<file path="config.mk">
export PLATFORM = asap7
export DESIGN_NAME = rom_oscillator_cos
export DESIGN_NICKNAME = d
export VERILOG_FILES = /design/src/rtl/rom_oscillator_cos.sv
export SDC_FILE = /design/constraint.sdc
export NUM_CORES = 1
export LEC_CHECK = 0
export BUFFER_PORTS_ARGS = -buffer_cell BUFx2_ASAP7_75t_R
export CORE_MARGIN = 1
export CORE_UTILIZATION = 44
export CORNER = TC
export CTS_CLUSTER_SIZE = 25
export DETAILED_ROUTE_END_ITERATION = 10
export PLACE_DENSITY = 0.9
export SETUP_SLACK_MARGIN = 30.0
export SYNTH_ARGS = -nofsm -noshare
export SYNTH_HDL_FRONTEND = slang
export SYNTH_SLANG_ARGS = --single-unit
</file>
<file path="constraint.sdc">
# times in ps, capacitances in fF
create_clock -name clk -period 270 [get_ports clk]
set_clock_uncertainty 15 [all_clocks]
set_input_delay 27 -clock clk [delete_from_list [all_inputs] [get_ports clk]]
set_output_delay 27 -clock clk [all_outputs]
set_load 2 [all_outputs]
</file>
<file path="src/rtl/rom_oscillator_cos.sv">
// rtl/rom_oscillator_cos.sv - fixed-frequency cosine generator stepping through an elaboration-time ROM
module rom_oscillator_cos #(
    parameter int  INT_DATA_WIDTH    = 32,
    parameter real REAL_IN_FREQ_MHZ  = 125.0,
    parameter real REAL_OUT_FREQ_MHZ = 25.0
) (
    input  logic                             clk,
    input  logic                             rst_n,
    input  logic                             i_valid,
    output logic                             o_valid,
    output logic signed [INT_DATA_WIDTH-1:0] o_cos
);

    localparam real RATIO = REAL_IN_FREQ_MHZ / REAL_OUT_FREQ_MHZ;
    // Round the frequency ratio to the nearest whole number of samples per period.
    localparam int  N     = $rtoi(RATIO + 0.5);
    localparam int  IDX_W = (N < 2) ? 1 : $clog2(N);
    localparam real TWO_PI = 6.283185307179586;
    // Full-scale amplitude is symmetric so the most negative code never appears.
    localparam real AMP   = (2.0 ** (INT_DATA_WIDTH - 1)) - 1.0;

    if (N < 2 || N > 4096) begin : g_bad_depth
        $fatal(1, "rom_oscillator_cos: ROM depth out of range 2..4096");
    end
    if (INT_DATA_WIDTH < 8 || INT_DATA_WIDTH > 32) begin : g_bad_width
        $fatal(1, "rom_oscillator_cos: INT_DATA_WIDTH out of range 8..32");
    end

    logic signed [INT_DATA_WIDTH-1:0] rom [N];

    // One period of cosine, rounded half away from zero, fixed at elaboration.
    for (genvar k = 0; k < N; k++) begin : g_rom
        localparam real SAMPLE = AMP * $cos(TWO_PI * real'(k) / real'(N));
        localparam int  ROUNDED = (SAMPLE >= 0.0) ? $rtoi(SAMPLE + 0.5) : $rtoi(SAMPLE - 0.5);
        assign rom[k] = INT_DATA_WIDTH'(ROUNDED);
    end

    logic [IDX_W-1:0]                 idx_q, idx_d;
    logic                             valid_q, valid_d;
    logic signed [INT_DATA_WIDTH-1:0] cos_q, cos_d;

    // Advance phase only on accepted strobes; output holds its sample during gaps.
    always_comb begin
        idx_d   = idx_q;
        valid_d = 1'b0;
        cos_d   = cos_q;
        if (i_valid) begin
            cos_d   = rom[idx_q];
            valid_d = 1'b1;
            idx_d   = (idx_q == IDX_W'(N - 1)) ? '0 : idx_q + 1'b1;
        end
    end

    // State registers with synchronous active-low reset taking priority over the strobe.
    always_ff @(posedge clk) begin
        if (!rst_n) begin
            idx_q   <= '0;
            valid_q <= 1'b0;
            cos_q   <= '0;
        end else begin
            idx_q   <= idx_d;
            valid_q <= valid_d;
            cos_q   <= cos_d;
        end
    end

    assign o_valid = valid_q;
    assign o_cos   = cos_q;

endmodule

</file>
==> results of run 1 <==
==> final cells by class <==
cell class / count / area (um^2) / area share [%]
Inverter: 10 / 0.467 / 5.03
Clock buffer: 4 / 0.292 / 3.14
Tap cell: 30 / 0.875 / 9.43
Timing Repair Buffer: 35 / 2.55 / 27.5
Sequential cell: 9 / 2.62 / 28.3
Multi-Input combinational cell: 24 / 2.46 / 26.6
==> stage by stage <==
step,hold WS (ps),setup slack (ps),power (mW),instance area (um^2)
finish,2.36,49.0,0.104,9.27
global route,2.64,38.1,0.107,9.27
CTS,1.75,46.2,0.105,9.27
detailed placement,46.0,64.1,0.0770,8.98
global placement,45.1,67.4,0.0764,8.98
floorplan,33.1,73.1,0.0744,7.98
==> synth_stat cells <==
library cell	number	area, um^2
BUFx2	28	2.04
DFFHQNx1	9	2.62
INVx1	9	0.394
OA21x2	7	0.714
NOR2x1	3	0.262
OA211x2	3	0.350
OR3x1	3	0.262
AND2x2	2	0.175
BUFx6f	2	0.292
AND3x1	1	0.0875
AND4x2	1	0.117
BUFx3	1	0.0875
INVx3	1	0.0729
NAND2x1	1	0.0875
NOR2x2	1	0.146
OAI21x1	1	0.117
OAI22x1	1	0.146
==> worst max-delay path, stage by stage (launching register included) <==
cell,delay (ps)
DFFHQNx1,49
INVx1,52
BUFx2,40
==> worst min path at each step <==
stage	from	endpoint	slack (ps)	depth (start not counted)
after floorplan	i_valid	idx_q[1]	33	3
after global placement	rst_n	idx_q[1]	45	2
after detailed placement	rst_n	idx_q[1]	46	2
after CTS	rst_n	idx_q[1]	2	2
after global routing	rst_n	idx_q[1]	3	2
final	rst_n	idx_q[1]	2	2
==> cell families (layout without fill, tap and decap cells) <==
logic type / after synthesis / count (layout)
simple gates: 12 / 12
flops: 9 / 9
compound gates: 12 / 12
buf+inv: 41 / 49
==> power groups by stage <==
stage	Sequential, mW	Combinational (mW)	Clock, mW
after floorplan	0.0445	0.0298	0
after global placement	0.0460	0.0305	0
after detailed placement	0.0461	0.0310	0
after CTS	0.0448	0.0310	0.0287
after global routing	0.0449	0.0320	0.0298
final	0.0448	0.0305	0.0284
==> registers in the layout, summed over array words and instances, names as in the netlist <==
name / count
idx_q: 3
o_cos: 5
o_valid: 1
==> layer usage <==
layer	wire, um	global-route usage [%]
M2	42	7.25
M3	54	7.90
M4	27	4.98
M5	10	1.43
M6	0	0
M7	0	0
==> results.sh, run 1 <==
export IMPL_setup_tns_ps=0
export IMPL_rsz0062_at_grt="no"
export IMPL_min_path_type="in2reg"
export IMPL_ys_ff_latch=9
export IMPL_ys_seq_area_share_pct=32.9
export IMPL_drv_cap=0
export IMPL_synth_area_per_cell_um2=0.108
export IMPL_final_cell_mix="BUFx2, INVx1, DFFHQNx1"
export IMPL_via_count=518
export IMPL_cts_setup_buffers=0
export IMPL_drc=0
export IMPL_cellLeakagePower_nw=7.79
export IMPL_area_growth_pct=16.3
export IMPL_fmax_mhz=4520
export IMPL_cts_resized=0
export IMPL_tightest_slew_ps=103
export IMPL_r2r_start="idx_q[1]"
export IMPL_fin_cells=112
export IMPL_power_frac_comb_pct=29.4
export IMPL_synth_net_count=77
export IMPL_rr_endpoint="idx_q[2]"
export IMPL_numPortBuffers=35
export IMPL_synth_compound_area_share_pct=16.6
export IMPL_dp_cells=108
export IMPL_drt_iter0_drc=11
export IMPL_drt_wirelength_per_cell_um=1.21
export IMPL_startpoint_type="flop"
export IMPL_grt_pass1_vias=528
export IMPL_clk_latency_ps=39
export IMPL_rr_worst_depth=4
export IMPL_sw_frac_of_total_pct=31.2
export IMPL_rows=15
export IMPL_relSlewSlack_pct=67.7
export IMPL_synth_comb_area_leader="buffers and inverters"
export IMPL_cts_max_path_buffers=2
export IMPL_hold_violations=0
export IMPL_cts_tree="done"
export IMPL_htreeDepth=1
export IMPL_setup_viol=0
export IMPL_synth_simple_area_share_pct=14.3
export IMPL_synth_cells=74
export IMPL_clkPwrFrac_pct=27.4
export IMPL_antenna_cells=0
export IMPL_p_sw_uw=32.3
export IMPL_cts_root_buf="BUFx2"
export IMPL_grt_pass1_wl_um=209
export IMPL_track_usage_pct=4.33
export IMPL_yosysWarnings=1
export IMPL_drt_vias_per_instance=4.63
export IMPL_syn_area_um2=7.98
export IMPL_core_um2=17.1
export IMPL_dieWidth_um=6.26
export IMPL_drive_above_1_share_pct=65.9
export IMPL_cp_max_fo=19
export IMPL_holdBufCountCts=0
export IMPL_p_int_uw=71.3
export IMPL_clkTransAtPathRegs_ps=18
export IMPL_arrival_ps=179
export IMPL_routed_wl_um=135
export IMPL_ys_types=17
export IMPL_cp_startpoint="o_cos[29]"
export IMPL_power_density_nw_per_um2=11200
export IMPL_grt_start_max_net_pins=20
export IMPL_r2r_slack_ps=69
export IMPL_post_dp_hpwl_um=113
export IMPL_final_common_cell="BUFx2"
export IMPL_drt_first_pass_iters=2
export IMPL_antenna_left=0
export IMPL_fin_crit_sh_pct=81.9
export IMPL_end_kind="output pin"
export IMPL_irDropWorstVdd_mv=2.92
export IMPL_fin_util_pct=54.4
export IMPL_run_status="completed"
export IMPL_synth_xor_area_share_pct=0
export IMPL_place_gp_congestion=0.494
export IMPL_ios=36
export IMPL_finalMaxSlewViolations=0
export IMPL_path_class="reg2out"
export IMPL_die_area_um2=39.2
export IMPL_final_nets=86
export IMPL_synth_adder_area_share_pct=0
export IMPL_seqPwrFrac_pct=43.2
export IMPL_fillers=107
export IMPL_overflow=0
export IMPL_critPathCapture="o_cos[24]"
export IMPL_numCtsBuffers=3
export IMPL_clkSinkCount=9
export IMPL_die_y_um=6.26
export IMPL_required_ps=228
export IMPL_fin_crit_ps=221
export IMPL_start_util_pct=46.7
Power figures use the tool's default switching activity.
==> run 2, diff against run 1 <==
Settings changed: CORE_UTILIZATION 44 to 39, PLACE_DENSITY 0.9 to 0.85.
Clock period 270 ps to 200 ps, I/O delays scaled along.
==> run 2 against run 1 <==
Effect of this change:
- clock-buffer cell count unchanged
- via count is 12% higher
- wire length grew 16%
- clock power up 38%
- die area grew 8.7%
- critical path depth unchanged
- setup slack lost 37 ps
- first-iteration DRC count shrank 64%
- register-to-register slack worse by 52 ps
- largest cell class is now buffers
- largest power group unchanged
==> results.sh, run 2 (synthesis results as in run 1) <==
export IMPL_numCtsBuffers=3
export IMPL_cellLeakagePower_nw=11.4
export IMPL_start_util_pct=41.2
export IMPL_rsz0062_at_grt="yes"
export IMPL_cp_max_fo=5
export IMPL_area_growth_pct=42.2
export IMPL_drt_iter0_drc=4
export IMPL_relSlewSlack_pct=85.8
export IMPL_seqPwrFrac_pct=38.2
export IMPL_clkTransAtPathRegs_ps=17
export IMPL_fin_crit_sh_pct=94.2
export IMPL_die_y_um=6.52
export IMPL_post_place_ws_ps=5.63
export IMPL_antenna_left=0
export IMPL_cts_max_path_buffers=2
export IMPL_fin_crit_ps=188
export IMPL_m4_usage_pct=2.90
export IMPL_antenna_cells=0
export IMPL_fmax_mhz=5310
export IMPL_htreeDepth=1
export IMPL_path_class="reg2out"
export IMPL_clk_latency_ps=39
export IMPL_routed_wl_um=156
export IMPL_hold_violations=0
export IMPL_dieWidth_um=6.52
export IMPL_cts_tree="done"
export IMPL_grt_pass1_vias=589
export IMPL_rows=16
export IMPL_m2_usage_pct=10.6
export IMPL_place_gp_congestion=0.457
export IMPL_die_area_um2=42.5
export IMPL_final_cell_mix="BUFx2, BUFx3, DFFHQNx1"
export IMPL_post_dp_hpwl_um=120
export IMPL_power_density_nw_per_um2=13700
export IMPL_final_area_um2=11.3
export IMPL_clkPwrFrac_pct=25.1
export IMPL_cts_root_buf="BUFx2"
export IMPL_tightest_slew_ps=45.3
export IMPL_drive_above_1_share_pct=73.7
export IMPL_worst_slack_ps=11.7
export IMPL_grt_pass1_wl_um=259
export IMPL_track_usage_pct=4.84
export IMPL_via_count=580
export IMPL_ios=36
export IMPL_placed_cell_area_um2=9.58
export IMPL_grt_start_max_net_pins=10
export IMPL_startpoint_type="flop"
export IMPL_finalMaxSlewViolations=0
export IMPL_power_frac_comb_pct=36.7
export IMPL_arrival_ps=153
export IMPL_run_status="completed"
export IMPL_setup_tns_ps=0
export IMPL_irDropWorstVdd_mv=3.83
export IMPL_drc=0
export IMPL_p_sw_uw=47.6
export IMPL_drt_vias_per_instance=4.43
export IMPL_drv_cap=0
export IMPL_final_common_cell="BUFx2"
export IMPL_min_path_type="in2reg"
export IMPL_hold_ws_ps=1.20
export IMPL_p_int_uw=108
export IMPL_sw_frac_of_total_pct=30.6
export IMPL_clkSinkCount=9
export IMPL_drt_wirelength_per_cell_um=1.19
export IMPL_fillers=123
export IMPL_largest_register_ffs=5
export IMPL_required_ps=165
export IMPL_drt_first_pass_iters=2
export IMPL_overflow=0
export IMPL_use_m3_pct=8.51
export IMPL_numPortBuffers=35
export IMPL_final_nets=103
export IMPL_core_um2=19.4
export IMPL_end_kind="output pin"
export IMPL_grt_busiest_layer="M2"
export IMPL_setup_viol=0
run 2: cell types whose count changed in the layout (fill, tap and decap cells not counted):
| cell | previous run | this run |
|---|---|---|
| BUFx3 | 0 | 17 |
| BUFx6f | 0 | 7 |
| INVx1 | 9 | 7 |
| BUFx2 | 39 | 31 |
| INVx2 | 0 | 3 |
run 2: what timing repair did:
| item | CTS | global route |
|---|---|---|
| pin swaps | 4 | 2 |
| gates resized for setup | 12 | 9 |
| cloned | 2 | 0 |
| hold endpoints to repair | 7 | 0 |
| hold buffers | 1 | 0 |
| setup buffers | 6 | 2 |
| endpoints found under the setup margin | 34 | 36 |
run 2: power groups by stage:
stage / clock [mW] / sequential, mW / combinational (mW)
after floorplan: 0 / 0.0602 / 0.0402
after global placement: 0 / 0.0611 / 0.0450
after detailed placement: 0 / 0.0612 / 0.0456
after CTS: 0.0397 / 0.0594 / 0.0532
after global routing: 0.0422 / 0.0595 / 0.0597
final: 0.0391 / 0.0594 / 0.0571
run 2: final cells by class:
cell class	count	area, um^2	share of cell area, %
tap	32	0.933	8.23
clock buffer	4	0.292	2.57
sequential	9	2.62	23.1
timing repair inverter	1	0.0583	0.514
multi-input combinational	24	2.46	21.7
inverter	10	0.496	4.37
timing repair buffer	51	4.48	39.5
run 2: metal layers:
layer / up-vias / wire length [um]
M7: - / 0
M6: 0 / 0
M5: 0 / 3
M4: 6 / 23
M3: 39 / 61
M2: 283 / 67
M1: 252 / -
run 2: worst paths after layout:
kind / from / end / slack (ps) / depth (start not counted)
max reg2reg: idx_q[0] / idx_q[2] / 17 / 4
min reg2reg: o_cos[1] / o_cos[1] / 52 / 2
max: o_cos[28] / o_cos[7] / 12 / 2
min: i_valid / o_valid / 1 / 2
run 2: critical path, stage by stage (launching register included):
cell and delay [ps]:
DFFHQNx1 64, INVx2 25, BUFx3 25
run 2: metrics by stage:
stage	instances	utilization (%)	total power, mW
global route	131	58.6	0.162
global placement	116	49.5	0.106
CTS	129	55.9	0.152
floorplan	74	-	0.100
detailed placement	116	49.5	0.107
finish	131	58.6	0.156
==> run 3, diff against run 2 <==
Settings changed: HOLD_SLACK_MARGIN from default to 3.0.
==> run 3 against run 2 <==
Effect of this change:
- clock power about the same
- clock-buffer cell count unchanged
- flip-flop and latch count unchanged
- wire length increased by 1.3%
- final area increased by 0.64%
- utilization increased by 0.38 points
- final cell count increased by 0.76%
- register-to-register slack about the same
- combinational power about the same
- sequential power about the same
- worst hold slack improved by 10 ps
- first-iteration DRC count decreased by 100%
- critical endpoint unchanged
- highest routed layer unchanged
==> results.sh, run 3 (synthesis results as in run 1) <==
export IMPL_rows=16
export IMPL_sw_frac_of_total_pct=30.5
export IMPL_drt_first_pass_iters=1
export IMPL_drv_cap=0
export IMPL_drt_iter0_drc=0
export IMPL_start_util_pct=41.2
export IMPL_cp_max_fo=5
export IMPL_required_ps=165
export IMPL_fin_util_pct=59.0
export IMPL_drt_vias_per_instance=4.60
export IMPL_min_delay_path_depth=3
export IMPL_min_path_type="in2reg"
export IMPL_irDropWorstVdd_mv=3.83
export IMPL_routed_wl_um=158
export IMPL_largest_register_ffs=5
export IMPL_core_um2=19.4
export IMPL_overflow=0
export IMPL_seqPwrFrac_pct=38.1
export IMPL_p_int_uw=108
export IMPL_regArea_um2=2.62
export IMPL_p_sw_uw=47.6
export IMPL_dieWidth_um=6.52
export IMPL_fin_crit_ps=188
export IMPL_drc=0
export IMPL_clkSinkCount=9
export IMPL_track_usage_pct=4.87
export IMPL_final_cell_mix="BUFx2, BUFx3, DFFHQNx1"
export IMPL_die_area_um2=42.5
export IMPL_grt_start_max_net_pins=10
export IMPL_cts_tree="done"
export IMPL_cellLeakagePower_nw=11.5
export IMPL_startpoint_type="flop"
export IMPL_power_density_nw_per_um2=13700
export IMPL_power_frac_comb_pct=36.8
export IMPL_multi_input_area_um2=2.46
export IMPL_run_status="completed"
export IMPL_htreeDepth=1
export IMPL_end_kind="output pin"
export IMPL_clk_latency_ps=39
export IMPL_final_nets=104
export IMPL_clkTransAtPathRegs_ps=19
export IMPL_grt_pass1_vias=593
export IMPL_arrival_ps=153
export IMPL_cts_root_buf="BUFx2"
export IMPL_numPortBuffers=35
export IMPL_fmax_mhz=5310
export IMPL_numCtsBuffers=3
export IMPL_finalMaxSlewViolations=0
export IMPL_relSlewSlack_pct=85.8
export IMPL_tightest_slew_ps=45.4
export IMPL_fillers=122
export IMPL_antenna_left=0
export IMPL_drt_wirelength_per_cell_um=1.20
export IMPL_post_dp_hpwl_um=120
export IMPL_setup_tns_ps=0
export IMPL_via_count=607
export IMPL_die_y_um=6.52
export IMPL_place_gp_congestion=0.457
export IMPL_clkPwrFrac_pct=25.0
export IMPL_cts_max_path_buffers=2
export IMPL_rr_worst_depth=4
export IMPL_fin_crit_sh_pct=94.1
export IMPL_antenna_cells=0
export IMPL_wl_m3_um=61
export IMPL_area_growth_pct=43.1
export IMPL_drive_above_1_share_pct=74.0
export IMPL_final_common_cell="BUFx2"
export IMPL_rsz0062_at_grt="yes"
export IMPL_m2_length_um=67
export IMPL_setup_viol=0
export IMPL_path_class="reg2out"
export IMPL_wl_m4_um=24
export IMPL_power_uw=156
export IMPL_hold_violations=0
export IMPL_grt_pass1_wl_um=262
export IMPL_ios=36
==> run 3: changes by cell type in the layout (fill, tap and decap cells not counted), sizes merged <==
cell,change
BUF,+1
==> run 3: layout make-up <==
class | instances | area share, %
clock buffer | 4 | 2.55
tap | 32 | 8.17
timing repair buffer | 52 | 39.8
timing repair inverter | 1 | 0.511
inverter | 10 | 4.34
sequential | 9 | 23.0
multi-input combinational | 24 | 21.6
==> run 3: per-layer routing <==
metal  vias to the layer above  share of wire (%)  track usage [%]
M1                         254                  -                -
M2                         297                 42             10.7
M3                          50                 39             8.66
M4                           6                 15             2.80
M5                           0                1.9             1.84
M6                           0                  0                0
M7                           -                  0                0
==> run 3: worst paths after layout <==
check	from	endpoint	slack (ps)
worst max-delay path	o_cos[28]	o_cos[7]	12
worst min register to register	o_cos[1]	o_cos[1]	52
worst max register to register	idx_q[0]	idx_q[2]	16
worst min-delay path	rst_n	idx_q[1]	11
==> run 3: what timing repair did <==
item                                    CTS  global route
hold buffers                              2             0
gates resized for setup                  12             9
gates cloned                              2             0
setup buffers                             6             2
endpoints found under the hold margin     8             0
endpoints found under the setup margin   34            36
pin swaps                                 4             2
==> run 3: worst max-delay path, cell delays in order, from the launching register on <==
cell      delay (ps)
DFFHQNx1          64
INVx2             25
BUFx3             25
==> run 3: power groups by stage <==
stage          registers [mW]  clock network, mW  logic [mW]
6_report               0.0594             0.0390      0.0574
5_1_grt                0.0595             0.0422      0.0601
4_1_cts                0.0594             0.0397      0.0535
3_5_place_dp           0.0612                  0      0.0456
3_3_place_gp           0.0611                  0      0.0450
2_1_floorplan          0.0602                  0      0.0402
==> run 3: per-stage QoR <==
step,instance area (um^2),std cells,hold WS [ps],worst slack [ps]
5_1_grt,11.4,132,10.0,5.37
2_1_floorplan,7.99,74,26.2,7.98
3_3_place_gp,9.58,116,38.7,10.5
4_1_cts,10.9,130,11.4,11.2
6_report,11.4,132,11.3,11.8
3_5_place_dp,9.58,116,38.8,5.63
